[src/rtl/arb_pkg.sv]
// Shared definitions for the round-robin register write arbiter.
// FSM encodings and default sizing used by reg_write_arbiter and rr_pick.
package arb_pkg;

   typedef enum logic [1:0] {
      IDLE   = 2'd0,
      GRANT  = 2'd1,
      VERIFY = 2'd2,
      ACK    = 2'd3
   } state_t;

   localparam int N_REQ_DEFAULT = 3;
   localparam int WIDTH_DEFAULT = 4;

endpackage

[src/rtl/rr_pick.sv]
// Rotating priority encoder: returns the first set req bit at or above ptr,
// wrapping modulo N_REQ.
module rr_pick #(
   parameter  int N_REQ = arb_pkg::N_REQ_DEFAULT,
   localparam int IDX_W = $clog2(N_REQ)
) (
   input  logic [N_REQ-1:0] req,
   input  logic [IDX_W-1:0] ptr,
   output logic             valid,
   output logic [IDX_W-1:0] index
);

   localparam logic [IDX_W:0] NREQ_EXT = (IDX_W+1)'(N_REQ);

   logic [IDX_W:0] pos;

   // Walk offsets from farthest to nearest so the nearest set bit wins.
   always_comb begin
      valid = 1'b0;
      index = '0;
      pos   = '0;
      for (int k = N_REQ - 1; k >= 0; k--) begin
         pos = {1'b0, ptr} + (IDX_W+1)'(k);
         if (pos >= NREQ_EXT) begin
            pos = pos - NREQ_EXT;
         end
         if (req[pos[IDX_W-1:0]]) begin
            valid = 1'b1;
            index = pos[IDX_W-1:0];
         end
      end
   end

endmodule

[src/rtl/reg_write_arbiter.sv]
// Round-robin arbiter sharing one enabled D register between N_REQ requesters.
// Define ARB_READBACK_CHECK_EN to add the VERIFY state and the q readback check.
module reg_write_arbiter
   import arb_pkg::*;
#(
   parameter int N_REQ = N_REQ_DEFAULT,
   parameter int WIDTH = WIDTH_DEFAULT
) (
   input  logic                   clock,
   input  logic                   reset,
   input  logic [N_REQ-1:0]       req,
   input  logic [N_REQ*WIDTH-1:0] wdata,
   output logic [N_REQ-1:0]       gnt,
   output logic [N_REQ-1:0]       ack,
   output logic                   en,
   output logic [WIDTH-1:0]       d,
   input  logic [WIDTH-1:0]       q,
   output logic                   busy,
   output logic                   err
);

   localparam int IDX_W = $clog2(N_REQ);

   state_t           state;
   state_t           next_state;
   logic [IDX_W-1:0] ptr;
   logic [IDX_W-1:0] winner;
   logic [IDX_W-1:0] pick_index;
   logic             pick_valid;
   logic [WIDTH-1:0] data_lat;
   logic             mismatch;

   function automatic logic [IDX_W-1:0] next_ptr(input logic [IDX_W-1:0] idx);
      return (idx == IDX_W'(N_REQ - 1)) ? '0 : idx + 1'b1;
   endfunction

   function automatic logic [N_REQ-1:0] onehot(input logic [IDX_W-1:0] idx);
      logic [N_REQ-1:0] v;
      v      = '0;
      v[idx] = 1'b1;
      return v;
   endfunction

   rr_pick #(.N_REQ(N_REQ)) u_pick (
      .req   (req),
      .ptr   (ptr),
      .valid (pick_valid),
      .index (pick_index)
   );

   always_ff @(posedge clock) begin
      if (reset) begin
         state <= IDLE;
         ptr   <= '0;
      end else begin
         state <= next_state;
         if (state == ACK) begin
            ptr <= next_ptr(winner);
         end
      end
   end

   // Winner and data are only observed outside IDLE, so they need no reset.
   always_ff @(posedge clock) begin
      if (state == IDLE && pick_valid) begin
         winner   <= pick_index;
         data_lat <= wdata[pick_index*WIDTH +: WIDTH];
      end
   end

`ifdef ARB_READBACK_CHECK_EN
   always_ff @(posedge clock) begin
      if (state == VERIFY) begin
         mismatch <= (q != data_lat);
      end
   end
`else
   logic unused_q;
   assign unused_q = ^q;
   assign mismatch = 1'b0;
`endif

   always_comb begin
      next_state = state;
      case (state)
         IDLE: begin
            if (pick_valid) begin
               next_state = GRANT;
            end
         end
         GRANT: begin
`ifdef ARB_READBACK_CHECK_EN
            next_state = VERIFY;
`else
            next_state = ACK;
`endif
         end
`ifdef ARB_READBACK_CHECK_EN
         VERIFY: next_state = ACK;
`endif
         ACK:     next_state = IDLE;
         default: next_state = IDLE;
      endcase
   end

   // Outputs decode registered state only; req and q never reach them directly.
   always_comb begin
      gnt  = '0;
      ack  = '0;
      en   = (state == GRANT);
      d    = '0;
      busy = (state != IDLE);
      err  = (state == ACK) && mismatch;
      if (state != IDLE) begin
         gnt = onehot(winner);
      end
      if (state == ACK) begin
         ack = onehot(winner);
      end
      if (en) begin
         d = data_lat;
      end
   end

   a_gnt_onehot : assert property (@(posedge clock) disable iff (reset) $onehot0(gnt));
   a_en_single  : assert property (@(posedge clock) disable iff (reset) en |=> !en);

endmodule

[config.mk]
export PLATFORM = ihp-sg13g2
export DESIGN_NAME = reg_write_arbiter
export DESIGN_NICKNAME = d
export VERILOG_FILES = /design/src/rtl/arb_pkg.sv /design/src/rtl/rr_pick.sv /design/src/rtl/reg_write_arbiter.sv
export SDC_FILE = /design/constraint.sdc
export NUM_CORES = 1
export LEC_CHECK = 0
export BUFFER_PORTS_ARGS = -buffer_cell sg13g2_buf_4
export CAP_MARGIN = 20
export CORE_AREA = 22 22 85 88
export CTS_CLUSTER_DIAMETER = 40
export DETAILED_ROUTE_END_ITERATION = 6
export DIE_AREA = 0 0 107 110
export SETUP_SLACK_MARGIN = 0.05
export SYNTH_ARGS = -nofsm -noshare
export SYNTH_HDL_FRONTEND = slang
export SYNTH_SLANG_ARGS = --single-unit
[constraint.sdc]
create_clock -name clock -period 1.2 [get_ports clock]
set_input_delay 0.36 -clock clock [delete_from_list [all_inputs] [get_ports clock]]
set_output_delay 0.36 -clock clock [all_outputs]
set_load 0.005 [all_outputs]
==> results of run 1 <==
==> metrics by stage <==
step | setup slack (ns) | std cells | hold slack (ns)
floorplan | 0.109 | 90 | 0.261
global placement | 0.0506 | 121 | 0.274
detailed placement | 0.0166 | 121 | 0.280
CTS | -0.00213 | 126 | 0.309
global route | 0.0108 | 129 | 0.315
finish | 0.0736 | 129 | 0.299
==> power breakdown <==
group	internal, W	switching (W)
clock network	0.0000499	0.0000744
registers	0.000498	0.0000208
logic	0.000103	0.0000767
total	0.000650	0.000172
==> cell type report <==
class                      count  area, µm²  area share
clock buffer                   3       27.2      0.0159
inverter                       4       23.6      0.0138
multi-input combinational     63        599       0.350
sequential                    10        494       0.288
tie                           11       79.8      0.0466
timing repair buffer          38        490       0.286
==> repair_timing <==
| item | in CTS | in global routing |
|---|---|---|
| gates cloned | 0 | 0 |
| pin swaps | 0 | 6 |
| setup buffers | 2 | 3 |
| setup endpoints to repair | 8 | 12 |
| gates resized for setup | 4 | 5 |
| hold buffers | 0 | 0 |
==> routing by layer <==
layer	track usage	up-vias	wire, µm
Metal1	-	366	-
Metal2	0.0989	266	1630
Metal3	0.0475	20	1150
Metal4	0	0	116
Metal5	0	-	0
==> cells by family (layout without fill, tap and decap cells) <==
kind of cell / after synthesis / after routing
simple gates: 42 / 42
compound gates: 21 / 21
flops: 10 / 10
buf+inv: 6 / 45
other cells: 2 / 11
==> cells in the final DEF, fill, tap and decap left out, drive strengths merged <==
cell type  instances
tielo              1
nand2              6
inv                4
a21o               1
buf               41
nor2               9
and2               5
or2                1
nor3               6
a21oi              8
dfrbpq            10
tiehi             10
o21ai             11
nor2b              5
nand3b             3
nand2b             5
or4                1
nand3              1
a221oi             1
==> registers in the layout, summed over array words and instances, names as in the netlist <==
signal    flops
winner        2
ptr           2
data_lat      4
state         2
==> path summary, 6_finish.rpt <==
path / endpoint / slack (ns) / cells past startpoint / startpoint
setup / recovery: d[0] / 0.07 / 3 / state[0]
hold / removal: state[0] / 0.30 / 1 / state[1]
setup reg to reg: data_lat[2] / 0.22 / 6 / ptr[1]
hold reg to reg: state[0] / 0.30 / 1 / state[1]
==> worst max-delay path, stage by stage, from the launching register on <==
cell and delay [ns]:
dfrbpq_2 0.22, nor2b_2 0.17, and2_1 0.12, buf_4 0.09
==> run metrics, run 1 <==
Mean Syn Cell Area=13.8 µm²; Slew HR=0.921; largest family of logic cells by synthesized area=simple AND/OR/NAND/NOR gates; Post-Route Utilization=0.424; synth top area cells=dfrbpq_1 (44%), o21ai_1 (9.0%), a21oi_1 (6.5%); Worst EP required=0.84 ns; status=finished clean; Die Area=0.0118 mm²; leakage=153 nW; Routed WL per cell=22.5 µm; xor and xnor area share after synthesis=0; mux cell area share after synthesis=0; overall routing resource usage=0.0351; Layout area overhead=53.7%; antenna violations before repair=0; grt ovf=0; Yosys reg bits=10; crit share post-route=0.939; Main synth FF type=dfrbpq_1; Nets=152; worst skew pair latency=0.17 ns; final setup vio count=0; Cell variety after synth=20; Post-Syn Instances=81; GP Congestion=0.467; I/O Buffers=28; # IOs=34; Period minus WS final=1.13 ns; Placed Instance Area=0.00161 mm²; critical path startpoint category=flip-flop; Syn Std Cell Area=0.00111 mm²; DRT Wirelength=2900 µm; DRC viols=0; most numerous cell in the Yosys netlist=o21ai_1; largest net degree at the start of global routing=8; skew final=0.000940 ns; crit end category=output pin; RSZ-0062 raised after global routing=yes; clock buffer depth=2; Final Power=0.000822 W; Simple-Gate Fraction of Synth Area=0.336; # fillers=275; ant diodes=0; Sum Neg Setup Slack=0 ns; antenna viol nets, final=0; CTS tree=built; Worst Tran Pin Value=0.198 ns; Final Cell Area=0.00171 mm²; share of cells above drive strength 1=0.318; core area=0.00404 mm²; Synth area leader=dfrbpq_1; Crit Path Class=reg -> out; CP max FO=6; via count=652; Num CTS Buffers=3; Seq/Total Area, Yosys=0.440; Initial Utilization=0.276; maxcap violations=0; iteration count of the initial detailed-routing pass=4; synth warn=1; Die Y=110 µm; Die Wd=107 µm; total power density per cell area=480 mW/mm²; CP arrival=0.77 ns; H-tree levels=1; top post-synthesis cells by count=o21ai_1 (11), dfrbpq_1 (10), a21oi_1 (8), nor2_1 (8); post-DP HPWL=2460 µm; via/cell ratio=5.05; vias in the first global route=674; tap cell instance count=0; first-pass GRT wire length=4360 µm; Worst-path clk slew=0.06 ns; clk sinks=10; CTS root buf=buf_2; Compound-Gate Fraction of Synth Area=0.179; hold crit path type=reg -> reg; FP Rows=17; max-slew violation count=0; max-fanout violation count=0; maximum VDD drop=2.32 mV; DRT iter0 DRCs=45; Max Fclk=0.888 GHz; top-area cell type share of the netlist area=0.440; Hold Fails Final Rpt=0
(Power assumes the default switching activity.)
==> inputs of run 2 (changes only) <==
--- a/config.mk
+++ b/config.mk
@@ -7,11 +7,12 @@
 export LEC_CHECK = 0
 export BUFFER_PORTS_ARGS = -buffer_cell sg13g2_buf_4
 export CAP_MARGIN = 20
-export CORE_AREA = 22 22 85 88
+export CORE_AREA = 18 18 81 84
 export CTS_CLUSTER_DIAMETER = 40
 export DETAILED_ROUTE_END_ITERATION = 6
-export DIE_AREA = 0 0 107 110
+export DIE_AREA = 0 0 99 102
 export SETUP_SLACK_MARGIN = 0.05
+export SKIP_LAST_GASP = 1
 export SYNTH_ARGS = -nofsm -noshare
 export SYNTH_HDL_FRONTEND = slang
 export SYNTH_SLANG_ARGS = --single-unit
==> run metrics, run 2 (synthesized netlist as in run 1, its figures left out) <==
crit share post-route=0.974; iteration count of the initial detailed-routing pass=4; CTS root buf=buf_2; Routed WL per cell=22.4 µm; status=finished clean; largest net degree at the start of global routing=8; FP Rows=17; Worst EP required=0.84 ns; post-DP HPWL=2360 µm; CP arrival=0.81 ns; GP Congestion=0.506; most frequent cells in the layout=buf_4 (27), o21ai_1 (11), tiehi (10); Layout area overhead=52.4%; skew final=0.00255 ns; Initial Utilization=0.278; Max Fclk=0.855 GHz; final setup vio count=0; clock buffer depth=2; Hold Fails Final Rpt=0; CTS tree=built; max-slew violation count=0; # IOs=34; clk sinks=10; max-fanout violation count=0; Worst Tran Pin Value=0.226 ns; Worst-path clk slew=0.06 ns; # fillers=261; CP max FO=4; DRC viols=0; tap cell instance count=0; overall routing resource usage=0.0415; via count=647; Period minus WS final=1.17 ns; RSZ-0062 raised after global routing=yes; DRT iter0 DRCs=50; Top reg by flops=data_lat; first-pass GRT wire length=4410 µm; Crit Path Class=reg -> out; antenna viol nets, final=0; smallest hold slack=0.291 ns; Die Y=102 µm; crit end category=output pin; core area=0.00401 mm²; antenna violations before repair=0; leakage=154 nW; DRT Wirelength=2840 µm; max reg flops=4; maxcap violations=0; via/cell ratio=5.09; maximum VDD drop=4.27 mV; Sum Neg Setup Slack=0 ns; grt ovf=0; vias in the first global route=679; Nets=150; Slew HR=0.910; worst skew pair latency=0.16 ns; I/O Buffers=28; commonest non-fill, non-tap cell in the layout=buf_4; ant diodes=0; Num CTS Buffers=3; total power density per cell area=482 mW/mm²; critical path startpoint category=flip-flop; Die Area=0.0101 mm²; hold crit path type=reg -> reg; Post-Route Utilization=0.424; share of cells above drive strength 1=0.331; H-tree levels=1; Post-CTS Hold Buffers=0; Die Wd=99 µm
==> run 2: cell count changes in the layout (fill, tap and decap cells not counted) <==
| cell | previous run | this run |
|---|---|---|
| buf_1 | 9 | 6 |
| buf_2 | 4 | 5 |
| dfrbpq_1 | 8 | 7 |
| dfrbpq_2 | 2 | 3 |
| nor2_1 | 7 | 8 |
| nor2_2 | 2 | 1 |
==> run 2: metrics by stage <==
| stage | instances | setup WS (ns) | cell area [µm²] | power [W] |
|---|---|---|---|---|
| 6_report | 127 | 0.0311 | 1700 | 0.000818 |
| 4_1_cts | 125 | 0.0308 | 1660 | 0.000814 |
| 5_1_grt | 127 | -0.0569 | 1700 | 0.000859 |
| 3_5_place_dp | 121 | -0.0000727 | 1610 | 0.000690 |
| 3_3_place_gp | 121 | 0.00289 | 1610 | 0.000685 |
| 2_1_floorplan | 90 | 0.109 | 1180 | 0.000592 |
==> run 2: power breakdown <==
group	switching (W)	internal, W	total, W
Combinational	0.0000763	0.000102	0.000178
Sequential	0.0000208	0.000499	0.000520
Clock	0.0000701	0.0000498	0.000120
==> run 2: final cells by class <==
class,count,area (µm²),share of cell area
sequential,10,495,0.292
clock buffer,3,27.2,0.0160
tie,11,79.8,0.0470
timing repair buffer,36,477,0.281
inverter,4,23.6,0.0139
multi-input combinational,63,595,0.350
==> run 2: final timing paths <==
path / from / end / slack (ns) / cells after the start
setup / recovery: state[0] / ack[0] / 0.03 / 4
setup reg to reg: ptr[1] / data_lat[0] / 0.18 / 6
hold / removal: data_lat[1] / data_lat[1] / 0.29 / 2
hold reg to reg: data_lat[1] / data_lat[1] / 0.29 / 2
==> run 2: per-layer routing <==
layer   GRT usage  up-vias  routed length, µm
Metal1          -      364                  -
Metal2      0.112      269               1550
Metal3     0.0591       14               1180
Metal4          0        0                108
Metal5          0        -                  0
==> run 2: worst max-delay path, stage by stage (launching register included) <==
cell	delay (ns)
dfrbpq_2	0.20
buf_1	0.09
nand2_2	0.10
nor3_2	0.12
buf_4	0.13
==> run 2: repair_timing <==
item	CTS	global route
setup buffers	1	2
endpoints found under the setup margin	8	11
pin swaps	0	2
gates resized for setup	3	6
==> inputs of run 3 (changes only) <==
--- a/config.mk
+++ b/config.mk
@@ -11,7 +11,9 @@
 export CTS_CLUSTER_DIAMETER = 40
 export DETAILED_ROUTE_END_ITERATION = 6
 export DIE_AREA = 0 0 99 102
+export PLACE_DENSITY_LB_ADDON = 0.2
 export SETUP_SLACK_MARGIN = 0.05
+export SKIP_CTS_REPAIR_TIMING = 1
 export SKIP_LAST_GASP = 1
 export SYNTH_ARGS = -nofsm -noshare
 export SYNTH_HDL_FRONTEND = slang
==> run metrics, run 3 (synthesized netlist as in run 1, its figures left out) <==
Worst-path clk slew=0.07 ns; grt ovf=0; Final Non-Filler Cells=125; H-tree levels=1; DRT Wirelength=2750 µm; slowest cell on the critical path=dfrbpq_2; crit-path max cell delay=0.22 ns; Crit path max-delay family=flip-flops; DRC viols=0; Max Fclk=0.870 GHz; antenna viol nets, final=0; CTS root buf=buf_2; Metal2 Wirelength=1680 µm; Slew HR=0.908; Top reg by flops=data_lat; CP arrival=0.79 ns; core area=0.00401 mm²; Crit Path Class=reg -> out; Die Wd=99 µm; Worst Tran Pin Value=0.230 ns; Clk pwr share=0.158; WL Metal3=1020 µm; largest net degree at the start of global routing=8; # fillers=280; Seq pwr share=0.628; antenna violations before repair=0; worst skew pair latency=0.16 ns; skew final=0.00116 ns; Hold Fails Final Rpt=0; overall routing resource usage=0.0382; crit end category=output pin; maxcap violations=0; clk sinks=10; CTS tree=built; via count=605; FP Rows=17; WP buf/inv=2; max-slew violation count=0; Nets=148; Die Y=102 µm; GP Congestion=0.455; max-fanout violation count=0; maximum VDD drop=3.48 mV; Die Area=0.0101 mm²; Comb pwr share=0.214; # IOs=34; status=finished clean; critical path startpoint category=flip-flop; smallest hold slack=0.290 ns; total power density per cell area=487 mW/mm²; share of cells above drive strength 1=0.344; ant diodes=0; DRT iter0 DRCs=27; Placed Cells incl. Taps=121; Initial Utilization=0.278; crit share post-route=0.958; vias in the first global route=629; iteration count of the initial detailed-routing pass=4; Metal4 WL=44 µm; Psw=0.000174 W; commonest non-fill, non-tap cell in the layout=buf_4; hold crit path type=reg -> reg; Layout area overhead=52.0%; final setup vio count=0; Worst EP required=0.84 ns; Routed WL per cell=22.0 µm; Sw Share=0.212; leakage=150 nW; max reg flops=4; I/O Buffers=28; clock buffer depth=2; Period minus WS final=1.15 ns; worst path cell trace=nor2b_2, buf_8, and2_1, buf_4; Num CTS Buffers=3; post-DP HPWL=2270 µm; CP max FO=6; tap cell instance count=0; top layer in use=Metal4; Sum Neg Setup Slack=0 ns; most frequent cells in the layout=buf_4 (28), o21ai_1 (11), tiehi (10); via/cell ratio=4.84; RSZ-0062 raised after global routing=yes; first-pass GRT wire length=4100 µm; Internal=0.000650 W
[run 3: cell types whose count changed in the layout (fill, tap and decap cells not counted)]
cell | previous run | this run
buf_1 | 6 | 5
buf_4 | 27 | 28
nor2_1 | 8 | 7
inv_2 | 1 | 2
buf_2 | 5 | 3
inv_1 | 3 | 2
nor2_2 | 1 | 2
[run 3: worst register-to-register path, stage delays in order (launching register included)]
cell and delay [ns]:
dfrbpq_1 0.24, a21o_1 0.13, a221oi_1 0.21, buf_1 0.15
nand2b_1 0.07, o21ai_1 0.05, a21oi_1 0.07
[run 3: through the flow]
stage	worst slack [ns]	area, µm²	power, W	utilization
after floorplan	0.109	1180	0.000592	-
after global placement	-0.0202	1610	0.000687	0.401
after detailed placement	-0.0298	1610	0.000690	0.401
after CTS	-0.00406	1640	0.000817	0.408
after global routing	0.00452	1690	0.000865	0.422
final	0.0509	1690	0.000824	0.422
[run 3: final timing paths]
check,start,to,slack [ns],depth (start not counted)
worst min-delay path,data_lat[1],data_lat[1],0.29,2
worst max-delay path,state[0],d[3],0.05,4
worst max register to register,ptr[1],data_lat[2],0.16,6
worst min register to register,data_lat[1],data_lat[1],0.29,2
[run 3: per-layer routing]
layer   vias to the layer above  global-route usage
Metal1                      358                   -
Metal2                      241               0.105
Metal3                        6              0.0528
Metal4                        0                   0
Metal5                        -                   0
[run 3: cell type report]
| cell class | count | area [µm²] | share of cell area |
|---|---|---|---|
| Inverter | 4 | 25.4 | 0.0150 |
| Sequential cell | 10 | 495 | 0.293 |
| Timing Repair Buffer | 34 | 466 | 0.275 |
| Multi-Input combinational cell | 63 | 599 | 0.354 |
| Tie cell | 11 | 79.8 | 0.0472 |
| Clock buffer | 3 | 27.2 | 0.0161 |
[run 3: power by group through the flow]
stage / combinational, W / clock, W / sequential, W
2_1_floorplan: 0.0000763 / 0 / 0.000516
3_3_place_gp: 0.000167 / 0 / 0.000520
3_5_place_dp: 0.000169 / 0 / 0.000521
4_1_cts: 0.000169 / 0.000135 / 0.000512
5_1_grt: 0.000197 / 0.000148 / 0.000521
6_report: 0.000176 / 0.000130 / 0.000518
